[config.mk]
export PLATFORM = asap7
export DESIGN_NAME = tremolo_modulator
export DESIGN_NICKNAME = d
export VERILOG_FILES = /design/src/rtl/tremolo_pkg.sv /design/src/rtl/tremolo_lfo.sv /design/src/rtl/tremolo_modulator.sv
export SDC_FILE = /design/constraint.sdc
export NUM_CORES = 1
export LEC_CHECK = 0
export BUFFER_PORTS_ARGS = -buffer_cell BUFx2_ASAP7_75t_R
export CAP_MARGIN = 5
export CORE_ASPECT_RATIO = 1.1
export CORE_MARGIN = 1
export CORE_UTILIZATION = 62
export CORNER = TC
export DETAILED_ROUTE_END_ITERATION = 10
export PLACE_DENSITY = 0.82
export SLEW_MARGIN = 10
export SYNTH_ARGS = -nofsm -noshare
export SYNTH_HDL_FRONTEND = slang
export SYNTH_HIERARCHICAL = 1
export SYNTH_MINIMUM_KEEP_SIZE = 0
export SYNTH_SLANG_ARGS = --single-unit
[constraint.sdc]
# times in ps, capacitances in fF
create_clock -name CLK -period 1104 [get_ports CLK]
set_clock_uncertainty 20 [all_clocks]
set_input_delay 55.2 -clock CLK [delete_from_list [all_inputs] [get_ports CLK]]
set_output_delay 55.2 -clock CLK [all_outputs]
set_load 1 [all_outputs]
[src/rtl/tremolo_pkg.sv]
// Shared constants and types for the tremolo modulator and its LFO.
package tremolo_pkg;

  localparam int unsigned CLK_HZ     = 50_000_000;
  localparam int unsigned SAMPLE_W   = 24;
  localparam int unsigned GAIN_W     = 9;
  localparam int unsigned GAIN_UNITY = 256;

  typedef enum logic {
    UP   = 1'b0,
    DOWN = 1'b1
  } lfo_dir_t;

endpackage

[src/rtl/tremolo_lfo.sv]
// Fractional-N tick generator driving a triangle LFO; exposes the top 8 bits of the triangle.
module tremolo_lfo #(
  parameter int unsigned CLK_HZ = tremolo_pkg::CLK_HZ,
  parameter int unsigned LFO_W  = 12
) (
  input  logic        CLK,
  input  logic        RST_N,
  input  logic [31:0] frequency,
  input  logic        disabled,
  output logic [7:0]  lfo_level
);
  import tremolo_pkg::*;

  localparam int unsigned ACC_W = 33;
  localparam logic [ACC_W-1:0] THRESH  = ACC_W'(CLK_HZ);
  localparam logic [LFO_W-1:0] TRI_MAX = '1;

  logic [31:0]      r_acc;
  logic [LFO_W-1:0] r_tri;
  lfo_dir_t         r_dir;

  logic [ACC_W-1:0] w_f;
  logic [ACC_W-1:0] w_sum;
  logic             w_tick;
  logic [31:0]      w_acc_next;
  logic [LFO_W-1:0] w_tri_next;
  lfo_dir_t         w_dir_next;

  // Accumulator: step clamped to the clock rate so at most one tick per cycle
  always_comb begin
    w_f        = (frequency > CLK_HZ) ? THRESH : ACC_W'(frequency);
    w_sum      = ACC_W'(r_acc) + w_f;
    w_tick     = 1'b0;
    w_acc_next = 32'(w_sum);
    if (disabled) begin
      w_acc_next = '0;
    end else if (w_sum >= THRESH) begin
      w_tick     = 1'b1;
      w_acc_next = 32'(w_sum - THRESH);
    end
  end

  // Triangle turns around on the tick that reaches an end, never dwelling there
  always_comb begin
    w_tri_next = r_tri;
    w_dir_next = r_dir;
    if (disabled) begin
      w_tri_next = '0;
      w_dir_next = UP;
    end else if (w_tick) begin
      if (r_dir == UP && r_tri == TRI_MAX) begin
        w_dir_next = DOWN;
        w_tri_next = r_tri - LFO_W'(1);
      end else if (r_dir == DOWN && r_tri == '0) begin
        w_dir_next = UP;
        w_tri_next = LFO_W'(1);
      end else if (r_dir == UP) begin
        w_tri_next = r_tri + LFO_W'(1);
      end else begin
        w_tri_next = r_tri - LFO_W'(1);
      end
    end
  end

  always_ff @(posedge CLK or negedge RST_N) begin
    if (!RST_N) begin
      r_acc <= '0;
      r_tri <= '0;
      r_dir <= UP;
    end else begin
      r_acc <= w_acc_next;
      r_tri <= w_tri_next;
      r_dir <= w_dir_next;
    end
  end

  generate
    if (LFO_W >= 8) begin : g_level_slice
      assign lfo_level = r_tri[LFO_W-1 -: 8];
    end else begin : g_level_pad
      assign lfo_level = {r_tri, {(8 - LFO_W){1'b0}}};
    end
  endgenerate

endmodule

[src/rtl/tremolo_modulator.sv]
// Tremolo: LFO-derived gain applied to each valid sample through a two-stage multiply pipeline.
module tremolo_modulator #(
  parameter int unsigned CLK_HZ   = tremolo_pkg::CLK_HZ,
  parameter int unsigned SAMPLE_W = tremolo_pkg::SAMPLE_W,
  parameter int unsigned LFO_W    = 12,
  parameter int unsigned DEPTH    = 192
) (
  input  logic                       CLK,
  input  logic                       RST_N,
  input  logic [31:0]                frequency,
  input  logic                       disabled,
  input  logic signed [SAMPLE_W-1:0] in_sample,
  input  logic                       in_valid,
  output logic signed [SAMPLE_W-1:0] out_sample,
  output logic                       out_valid,
  output logic [7:0]                 lfo_level
);
  import tremolo_pkg::*;

  localparam int unsigned PROD_W = SAMPLE_W + 10;

  logic [7:0]                 w_lfo_level;
  logic [15:0]                w_att_prod;
  logic [15:0]                w_att;
  logic [15:0]                w_gain_full;
  logic [GAIN_W-1:0]          w_gain;
  logic signed [PROD_W-1:0]   w_prod;

  logic                       r_s1_valid;
  logic signed [SAMPLE_W-1:0] r_s1_sample;
  logic [GAIN_W-1:0]          r_s1_gain;

  tremolo_lfo #(
    .CLK_HZ (CLK_HZ),
    .LFO_W  (LFO_W)
  ) u_lfo (
    .CLK       (CLK),
    .RST_N     (RST_N),
    .frequency (frequency),
    .disabled  (disabled),
    .lfo_level (w_lfo_level)
  );

  assign lfo_level = w_lfo_level;

  // Gain never exceeds unity, so the pipeline needs no saturation
  assign w_att_prod  = 16'(w_lfo_level) * 16'(DEPTH);
  assign w_att       = w_att_prod >> 8;
  assign w_gain_full = 16'(GAIN_UNITY) - w_att;
  assign w_gain      = disabled ? GAIN_W'(GAIN_UNITY) : GAIN_W'(w_gain_full);

  assign w_prod = PROD_W'(r_s1_sample) * PROD_W'($signed({1'b0, r_s1_gain}));

  always_ff @(posedge CLK or negedge RST_N) begin
    if (!RST_N) begin
      r_s1_valid  <= 1'b0;
      r_s1_sample <= '0;
      r_s1_gain   <= '0;
      out_valid   <= 1'b0;
      out_sample  <= '0;
    end else begin
      r_s1_valid <= in_valid;
      if (in_valid) begin
        r_s1_sample <= in_sample;
        r_s1_gain   <= w_gain;
      end
      out_valid <= r_s1_valid;
      if (r_s1_valid) begin
        out_sample <= SAMPLE_W'(w_prod >>> 8);
      end
    end
  end

endmodule

==> results by group, run 1 <==
Run status
  – Status: finished clean

Drt
  – Drt first pass iters: 4
  – First-iteration detailed-routing DRC count: between 400 and 500
  – M2 Wirelength: 1.56 mm
  – Top Layer Used: M5
  – Average wire per standard cell: 2.00 um
  – Routed wl M4: around 440 um
  – Post-route DRC: 0
  – Routed Antenna Nets: 0
  – Total vias in the final route: 18000
  – DR vias/cell: 7.41
  – Post-Route WL: 4.87 mm
  – M3 WL: 2.77 mm

Final layout
  – P&R area growth vs syn: 5.56%
  – Most frequent cells in the layout: 376 x INVx1, 268 x NOR2x1, 163 x FAx1
  – Post-route insts no fill: 2433
  – Ant diodes: 0
  – Fin nets: 2497
  – Share of cells above drive strength 1: 0.312
  – Commonest non-fill, non-tap cell in the layout: INVx1
  – Fillers: 2049

STA
  – Setup TNS: 0 ps
  – Final min period: 903 ps
  – Final Max Slew Viols: 0
  – # setup viols final: 0
  – Final hold violation count: 0
  – Final Cycle Share: 0.818
  – Achievable clock frequency: 1110 MHz
  – RSZ-0062 raised after global routing: no
  – Worst Tran Pin Value: 239 ps
  – Slew headroom: 0.252

Min path
  – Hold crit path type: primary input to register

Worst setup path
  – WP data required: 1142 ps
  – Startpoint Class: register
  – Critical Path AT: 941 ps
  – Crit path cell chain: BUFx3, NOR2x1, FAx1, INVx1, FAx1, INVx1, FAx1, INVx1, FAx1, INVx1, FAx1, XOR2x2, AND2x2, NAND2x1, OR2x2, AO211x2, AO21x1, OA21x2, XNOR2x2, OA21x2
  – R2R setup slack: 201 ps
  – Family with the most delay on the worst path: adder cells
  – CP Capture Type: register
  – CP max stage cell: DFFASRHQNx1
  – Critical path type: register to register
  – Max Fanout on Critical Path: 20
  – Slowest stage delay, CP: 156 ps
  – Bufs and invs on worst path: 5
  – Most used cell, CP: FAx1

Place
  – Port buffer count: 92
  – Placed Cells: 2366
  – Post-DP HPWL: 3.91 mm
  – Global placer's final weighted congestion: around 0.60

Clock tree
  – Clk sink count: about 100
  – CTS clk-pin slew, worst paths: 35 ps
  – Num CTS Buffers: 9
  – # resized after CTS: 0
  – Hold_buf cts: 51
  – H-tree level count: 3
  – Setup bufs post-CTS: 0
  – Clock Path Buffers: 2
  – Clock Latency Late Sink: 76 ps
  – Root buffer selected by CTS: BUFx4
  – CTS tree: done

Logic synthesis
  – Avg Cell Area, Syn: 0.116 sq um
  – Post-synth ARST share: 1.00
  – Sequential area share after synthesis: 0.160
  – Number of synthesized register bits: 104
  – Post-synth top flop: DFFASRHQNx1
  – Synth warn: 33
  – Ranking of synthesized cells by area: DFFASRHQNx1 16%, FAx1 13%, NOR2x1 9.5%, XNOR2x2 6.7%, INVx1 6.7%
  – Unique masters post-synth: 53
  – Leading area contributor after synthesis: DFFASRHQNx1
  – Post-synth top area share: 0.160
  – Syn Inst Count: 2117
  – Mapped Area: roughly 250 sq um

Power and ir drop
  – Pwr dens: 4120 nW/um^2
  – Sw power: 521 uW
  – Peak supply drop: 1600 uV
  – Internal: 551 uW
  – Logic pwr share: 0.778
  – Clock Power Share: 0.062
  – LEAKAGE: 0.205 uW
  – Share of power burned in registers: 0.160
  – Switching Share: 0.486

Die
  – Initial Utilization: 0.625
  – Die height: 22.9 um
  – Die X: 21.0 um
  – Core area: 394 sq um
  – Cell row count: 77
  – Die ar.: 481 sq um
  – Top Ports: 93

Global routing
  – GRT overflow: 0
  – Vias in the first global route: 17000
  – First-pass GRT wire length: 7.97 mm
  – Largest net degree at the start of global routing: 66
  – Gr usage total: 0.124

Job
  – Max_cap viols: 0
-- registers in the layout (all words and copies together), names as in the netlist --
signal,count
u_lfo/r_tri,12
r_s1_valid,1
u_lfo/r_dir,1
r_s1_gain,9
out_sample,24
u_lfo/r_acc,32
r_s1_sample,24
out_valid,1
-- layout make-up --
class	instances	area (sq um)	area share
multi-input cells	1523	181	0.697
tie cells	104	4.55	0.0175
flip-flops and latches	104	39.4	0.152
clock inverters	6	1.31	0.00504
repair buffers	156	11.6	0.0445
clock buffers	10	1.09	0.00420
well taps	154	4.49	0.0173
inverters	376	16.4	0.0632
-- worst register-to-register path, stage delays in order (launching register included) --
cell         delay [ps]
DFFASRHQNx1         156
BUFx3                76
NOR2x1               26
FAx1                 49
INVx1                19
FAx1                 45
INVx1                19
FAx1                 42
INVx1                20
FAx1                 50
INVx1                23
FAx1                 85
XOR2x2               57
AND2x2               25
NAND2x1              11
OR2x2                24
AO211x2              25
AO21x1               32
OA21x2               32
XNOR2x2              29
OA21x2               20
-- per-layer routing --
metal	vias to the layer above	global-route usage
M7	-	0
M6	0	0
M5	0	0.0226
M4	111	0.0197
M3	1132	0.289
M2	10100	0.267
M1	6665	-
-- Yosys cell counts, types with 42 or more instances --
cell type	number
INVx1	376
MAJx2	55
XOR2x2	42
AO21x1	115
OR2x2	82
AND2x2	92
NOR2x1	268
BUFx2	93
OR3x1	72
OA21x2	84
NAND2x1	89
FAx1	163
XNOR2x2	103
AND3x1	56
DFFASRHQNx1	104
-- final timing paths --
path	startpoint	end	cells after the start
min	in_sample[18]	r_s1_sample[18]$_DFFE_PN0P_	4
max	r_s1_gain[3]$_DFFE_PN0P_	out_sample[22]$_DFFE_PN0P_	20
max in group asynchronous	RST_N	u_lfo/r_acc[8]$_DFF_PN0_	3
max reg2reg	r_s1_gain[3]$_DFFE_PN0P_	out_sample[22]$_DFFE_PN0P_	20
min reg2reg	r_s1_gain[4]$_DFFE_PN0P_	r_s1_gain[4]$_DFFE_PN0P_	1
min in group asynchronous	RST_N	out_sample[19]$_DFFE_PN0P_	3
-- cell families after synthesis --
kind of cell | count (synthesis) | share of synthesized area
buf+inv | 488 | 0.104
other cells | 2 | 0.000355
simple gates | 767 | 0.287
xor+xnor | 149 | 0.0972
flops | 104 | 0.160
fa+ha+maj | 218 | 0.164
compound gates | 389 | 0.187
-- metrics by stage --
| step | power, uW | util | setup WS (ps) | hold WS [ps] | instance area [sq um] |
|---|---|---|---|---|---|
| 6_report | 1070 | 0.660 | 201 | 7.13 | 260 |
| 5_1_grt | 1120 | 0.660 | 168 | 2.01 | 260 |
| 4_1_cts | 1070 | 0.660 | 205 | 3.80 | 260 |
| 3_5_place_dp | 1000 | 0.645 | 166 | 37.4 | 254 |
| 3_3_place_gp | 990 | 0.645 | 184 | 36.8 | 254 |
| 2_1_floorplan | 924 | - | 294 | 14.0 | 251 |
-- power groups by stage --
| stage | registers [uW] | clock network, uW | logic (uW) |
|---|---|---|---|
| after floorplan | 152 | 0 | 772 |
| after global placement | 173 | 0 | 817 |
| after detailed placement | 173 | 0 | 828 |
| after CTS | 171 | 67.3 | 831 |
| after global routing | 173 | 70.7 | 871 |
| final | 171 | 66.6 | 834 |
No activity file was read; power rests on OpenSTA's default activity.
==> inputs of run 2 (changes only) <==
--- a/config.mk
+++ b/config.mk
@@ -5,14 +5,15 @@
 export SDC_FILE = /design/constraint.sdc
 export NUM_CORES = 1
 export LEC_CHECK = 0
+export ABC_AREA = 1
 export BUFFER_PORTS_ARGS = -buffer_cell BUFx2_ASAP7_75t_R
 export CAP_MARGIN = 5
 export CORE_ASPECT_RATIO = 1.1
 export CORE_MARGIN = 1
-export CORE_UTILIZATION = 62
+export CORE_UTILIZATION = 58
 export CORNER = TC
 export DETAILED_ROUTE_END_ITERATION = 10
-export PLACE_DENSITY = 0.82
+export PLACE_DENSITY = 0.81
 export SLEW_MARGIN = 10
 export SYNTH_ARGS = -nofsm -noshare
 export SYNTH_HDL_FRONTEND = slang
==> constraint.sdc (replaced) <==
# times in ps, capacitances in fF
create_clock -name CLK -period 810 [get_ports CLK]
set_clock_uncertainty 20 [all_clocks]
set_input_delay 40.5 -clock CLK [delete_from_list [all_inputs] [get_ports CLK]]
set_output_delay 40.5 -clock CLK [all_outputs]
set_load 1 [all_outputs]
==> run 2 against run 1 <==
Count of clock-buffer cells in the layout is 1 lower. Area after synthesis is 3.8% higher. Non-clock buffer count is 40 higher. Cell area is 5.9% higher. Synthesized cell count is 8.0% higher. Worst setup slack worse by 180 ps. Sequential share of layout area is 0.85 points lower. Critical endpoint is now out_sample[23]$_DFFE_PN0P_.
==> results by group, run 2 <==
Run status
  – Status: finished clean

Logic synthesis
  – Syn Inst Count: approximately 2300
  – Sequential area share after synthesis: 0.154
  – Post-synth top area share: 0.154
  – Post-synth top cells: 493 x INVx1, 417 x NOR2x1, 168 x NAND2x1
  – Leading area contributor after synthesis: DFFASRHQNx1
  – Post-synth top flop: DFFASRHQNx1
  – Ranking of synthesized cells by area: DFFASRHQNx1 15%, NOR2x1 14%, FAx1 13%, XOR2x2 9.2%, INVx1 8.4%
  – Mapped Area: 256 sq um
  – Number of synthesized register bits: 104
  – Avg Cell Area, Syn: 0.112 sq um
  – Post-synth ARST share: 1.00
  – Count leader, synth: INVx1
  – Synth warn: 33
  – Unique masters post-synth: 42

Die
  – Top Ports: a little over 90
  – Die X: 22.0 um
  – Die ar.: 529 sq um
  – Die height: ~24 um
  – Core area: 437 sq um
  – Initial Utilization: 0.585
  – Cell row count: 81

Final layout
  – Share of cells above drive strength 1: 0.237
  – Fillers: about 2300
  – Reg area: 39.4 sq um
  – P&R area growth vs syn: 7.73%
  – Fin nets: 2736
  – Area of the multi-input gates: 186 sq um
  – Max FFs per register: 32
  – Ant diodes: 0
  – Top flop regs: u_lfo/r_acc (32), out_sample (24), r_s1_sample (24)
  – Top reg by flops: u_lfo/r_acc
  – Most frequent cells in the layout: 493 x INVx1, 417 x NOR2x1, 168 x NAND2x1
  – Commonest non-fill, non-tap cell in the layout: INVx1
  – Final instance area: roughly 280 sq um

Power and ir drop
  – LEAKAGE: roughly 0.21 uW
  – Pwr dens: 8120 nW/um^2
  – Peak supply drop: 4140 uV

STA
  – # setup viols final: 0
  – RSZ-0062 raised after global routing: no
  – Worst Tran Pin Value: 246 ps
  – Final hold violation count: 0
  – Worst setup margin: 23.4 ps
  – Achievable clock frequency: 1270 MHz
  – Setup TNS: 0 ps
  – Slew headroom: 0.231
  – Final Cycle Share: 0.971
  – Final min period: 787 ps
  – Final Max Slew Viols: 0

Clock tree
  – CTS clk-pin slew, worst paths: 21 ps
  – Root buffer selected by CTS: BUFx8
  – # resized after CTS: 0
  – H-tree level count: 3
  – Clock Latency Late Sink: 61 ps
  – Num CTS Buffers: 9
  – Clk sink count: 104
  – CTS tree: done
  – Clock Path Buffers: 2

Worst setup path
  – Crit Reg-Reg Startpoint: r_s1_gain[5]$_DFFE_PN0P_
  – CP Capture Type: register
  – Critical Path End: out_sample[23]$_DFFE_PN0P_
  – Critical Path AT: 807 ps
  – Max Fanout on Critical Path: 10
  – Startpoint Class: register
  – WP data required: 830 ps
  – R2r endpoint: out_sample[23]$_DFFE_PN0P_
  – R2R setup slack: 23 ps
  – FF-to-FF path depth: 20
  – CP Launch Point: r_s1_gain[5]$_DFFE_PN0P_
  – Critical path type: register to register

Drt
  – First-iteration detailed-routing DRC count: just over 300
  – Post-Route WL: 4.90 mm
  – Total vias in the final route: 17800
  – DR vias/cell: 6.65
  – Routed Antenna Nets: 0
  – Post-route DRC: 0
  – Average wire per standard cell: 1.83 um
  – Drt first pass iters: 4

Global routing
  – GRT overflow: 0
  – Vias in the first global route: about 18000
  – Gr usage total: 0.117
  – First-pass GRT wire length: about 8.2 mm
  – Largest net degree at the start of global routing: 64

Job
  – Max_cap viols: 0

Place
  – Instance area after placement: 269 sq um
  – Pre-CTS WS: 13.0 ps
  – Global placer's final weighted congestion: 0.618
  – Port buffer count: 92
  – Post-DP HPWL: 4.21 mm

Min path
  – Hold Path Origin: in_sample[11]
  – Hold crit path type: primary input to register
-- run 2: final cells by class --
cell class              count  share of cell area
flip-flops and latches    104               0.143
well taps                 162              0.0171
inverters                 513              0.0828
clock buffers               9             0.00571
multi-input cells        1585               0.676
repair buffers            196              0.0551
clock inverters             7             0.00323
tie cells                 104              0.0165
-- run 2: worst min path at each step --
stage | cells past startpoint | slack [ps] | end
2_1_floorplan | 0 | -0.7 | out_sample[0]$_DFFE_PN0P_
3_3_place_gp | 1 | 41 | out_sample[22]$_DFFE_PN0P_
3_5_place_dp | 1 | 41 | out_sample[22]$_DFFE_PN0P_
4_1_cts | 4 | 6 | r_s1_sample[11]$_DFFE_PN0P_
5_1_grt | 4 | 6 | r_s1_sample[17]$_DFFE_PN0P_
6_report | 4 | 11 | r_s1_sample[11]$_DFFE_PN0P_
-- run 2: cell families (layout without fill, tap and decap cells) --
logic type	after synthesis	in the layout	share of synthesized area
buf+inv	595	725	0.117
simple gates	835	835	0.318
xor+xnor	162	162	0.102
flops	104	104	0.154
fa+ha+maj	163	163	0.130
other cells	2	104	0.000342
compound gates	425	425	0.179
-- run 2: routing by layer --
layer,wire [um],GRT usage
M7,6,0.00137
M3,2650,0.257
M5,117,0.0254
M6,5,0
M4,480,0.0185
M2,1650,0.264
-- run 2: what timing repair did --
item                                    4_1_cts  5_1_grt
setup buffers                                 0        4
hold buffers                                 55        0
hold endpoints to repair                     70        0
endpoints found under the setup margin        0        2
-- run 2: critical path, cell delays in order (launching register included) --
cell and delay, ps:
DFFASRHQNx1 90, BUFx3 48, NOR2x1 32, XOR2x2 42, XOR2x2 38, FAx1 49
INVx1 20, FAx1 54, INVx1 18, FAx1 41, INVx1 18, FAx1 83
XOR2x2 57, AND2x2 25, AND2x2 22, AND2x2 23, INVx1 9, OA21x2 25
OAI21x1 8, XOR2x2 30, OAI21x1 12
-- run 2: per-stage QoR --
| stage | power [uW] | hold WS [ps] | instances | util |
|---|---|---|---|---|
| 2_1_floorplan | 1940 | -0.663 | 2388 | - |
| 3_3_place_gp | 2090 | 40.8 | 2605 | 0.615 |
| 3_5_place_dp | 2120 | 40.7 | 2605 | 0.615 |
| 4_1_cts | 2230 | 5.90 | 2676 | 0.630 |
| 5_1_grt | 2340 | 5.91 | 2680 | 0.631 |
| 6_report | 2240 | 10.5 | 2680 | 0.631 |
-- run 2: report_power, final --
part | leakage (uW) | switching (uW) | internal [uW] | total [uW]
registers | 0.0169 | 42.2 | 185 | 227
logic | 0.190 | 1110 | 795 | 1910
clock network | 0.00296 | 61.3 | 43.0 | 104
total | 0.210 | 1220 | 1020 | 2240
==> inputs of run 3 (changes only) <==
--- a/config.mk
+++ b/config.mk
@@ -6,7 +6,7 @@
 export NUM_CORES = 1
 export LEC_CHECK = 0
 export ABC_AREA = 1
-export BUFFER_PORTS_ARGS = -buffer_cell BUFx2_ASAP7_75t_R
+export BUFFER_PORTS_ARGS = -buffer_cell BUFx4_ASAP7_75t_R
 export CAP_MARGIN = 5
 export CORE_ASPECT_RATIO = 1.1
 export CORE_MARGIN = 1
==> run 3 against run 2 <==
Cell area is 1.1% higher. Critical path type unchanged. Clock power hardly changed. Critical endpoint unchanged. Largest cell class unchanged. First-iteration DRC count is 21% higher.
==> results by group, run 3 (synthesis results as in run 2) <==
Final layout
  – Commonest non-fill, non-tap cell in the layout: INVx1
  – Most frequent cells in the layout: 493 x INVx1, 417 x NOR2x1, 168 x NAND2x1
  – Max FFs per register: 32
  – Post-route insts no fill: between 2000 and 3000
  – Top reg by flops: u_lfo/r_acc
  – Fillers: between 2000 and 2500
  – Ant diodes: 0
  – Top flop regs: u_lfo/r_acc (32), out_sample (24), r_s1_sample (24)
  – Share of cells above drive strength 1: 0.238
  – Fin nets: 2739
  – P&R area growth vs syn: 8.90%

Global routing
  – Vias in the first global route: between 15000 and 20000
  – GRT overflow: 0
  – First-pass GRT wire length: 8.26 mm
  – Largest net degree at the start of global routing: 64
  – Gr usage total: 0.117

Clock tree
  – CTS tree: done
  – Clk sink count: 104
  – H-tree level count: 3
  – Num CTS Buffers: 9
  – Clock Latency Late Sink: 62 ps
  – Clock Path Buffers: 2
  – Root buffer selected by CTS: BUFx8
  – CTS clk-pin slew, worst paths: between 20 and 25 ps

Drt
  – Drt first pass iters: 4
  – Post-Route WL: 4.96 mm
  – First-iteration detailed-routing DRC count: 373
  – Total vias in the final route: between 15000 and 20000
  – Average wire per standard cell: 1.85 um
  – Post-route DRC: 0
  – DR vias/cell: 6.63
  – Routed Antenna Nets: 0

Die
  – Die X: 22.0 um
  – Cell row count: 81
  – Die ar.: 529 sq um
  – Core area: 437 sq um
  – Initial Utilization: 0.585
  – Die height: between 20 and 25 um
  – Top Ports: 93

STA
  – Final min period: approximately 800 ps
  – Achievable clock frequency: 1250 MHz
  – Worst hold slack: roughly 1.9 ps
  – # setup viols final: 0
  – Worst Tran Pin Value: 248 ps
  – Setup TNS: 0 ps
  – Final Max Slew Viols: 0
  – RSZ-0062 raised after global routing: no
  – Final hold violation count: 0
  – Slew headroom: 0.227
  – Final Cycle Share: 0.985

Worst setup path
  – FF-to-FF path depth: 19
  – WP data required: about 830 ps
  – Startpoint Class: register
  – Critical path type: register to register
  – Crit Reg-Reg Startpoint: r_s1_sample[23]$_DFFE_PN0P_
  – Max Fanout on Critical Path: 9
  – CP Capture Type: register
  – Critical Path End: out_sample[23]$_DFFE_PN0P_
  – R2r endpoint: out_sample[23]$_DFFE_PN0P_
  – CP Launch Point: r_s1_sample[23]$_DFFE_PN0P_
  – R2R setup slack: ~12 ps
  – Critical Path AT: slightly above 800 ps

Min path
  – Hold crit path type: primary input to asynchronous set/reset pin

Power and ir drop
  – LEAKAGE: 0.216 uW
  – Peak supply drop: 4130 uV
  – Pwr dens: 8160 nW/um^2
  – Final Total Pwr: 2270 uW

Place
  – Port buffer count: 92
  – Placed Cells: 2609
  – Global placer's final weighted congestion: around 0.64
  – Post-DP HPWL: 4.26 mm

Job
  – Max_cap viols: 0

Run status
  – Status: finished clean
run 3: final cells by class:
type | count | area (sq um) | area share
Sequential cell | 104 | 39.4 | 0.142
Inverter | 513 | 22.8 | 0.0819
Clock buffer | 9 | 1.57 | 0.00565
Clock inverter | 7 | 0.948 | 0.00340
Timing Repair Buffer | 199 | 18.1 | 0.0650
Tap cell | 162 | 4.72 | 0.0170
Multi-Input combinational cell | 1585 | 186 | 0.669
Tie cell | 104 | 4.55 | 0.0163
run 3: layer usage:
metal	global-route usage	routed length [um]
M7	0	0
M6	0	0
M5	0.0247	114
M4	0.0192	499
M3	0.261	2720
M2	0.263	1630
run 3: through the flow:
stage          worst slack (ps)  utilization  cell area, sq um
2_1_floorplan              68.3            -               260
3_3_place_gp               37.3        0.622               272
3_5_place_dp               29.5        0.622               272
4_1_cts                    28.2        0.636               278
5_1_grt                    1.21        0.638               279
6_report                   12.2        0.638               279
run 3: power by group:
| part | leakage (uW) | internal [uW] | switching (uW) | total, uW |
|---|---|---|---|---|
| logic | 0.196 | 819 | 1120 | 1940 |
| clock network | 0.00315 | 44.0 | 63.2 | 107 |
| registers | 0.0169 | 185 | 41.9 | 227 |
run 3: worst min-delay path by stage:
stage / to / cells after the start
2_1_floorplan: out_sample[0]$_DFFE_PN0P_ / 0
3_3_place_gp: out_sample[22]$_DFFE_PN0P_ / 1
3_5_place_dp: out_sample[14]$_DFFE_PN0P_ / 1
4_1_cts: r_s1_sample[23]$_DFFE_PN0P_ / 3
5_1_grt: out_sample[23]$_DFFE_PN0P_ / 4
6_report: out_sample[23]$_DFFE_PN0P_ / 4
run 3: critical path, stage by stage, from the launching register on:
cell	delay (ps)
DFFASRHQNx1	99
NOR2x1	40
XNOR2x2	39
NOR2x1	11
AO21x1	47
INVx1	28
FAx1	93
XOR2x2	57
FAx1	58
FAx1	58
BUFx3	32
XOR2x2	39
AND2x2	25
AND2x2	22
AND2x2	22
INVx1	8
OA21x2	25
OAI21x1	8
XOR2x2	29
OAI21x1	12
run 3: timing repair:
item | in CTS | in global routing
resized for setup | 0 | 0
hold buffers | 52 | 0
setup buffers | 0 | 6
setup endpoints to repair | 0 | 5
hold endpoints to repair | 71 | 0
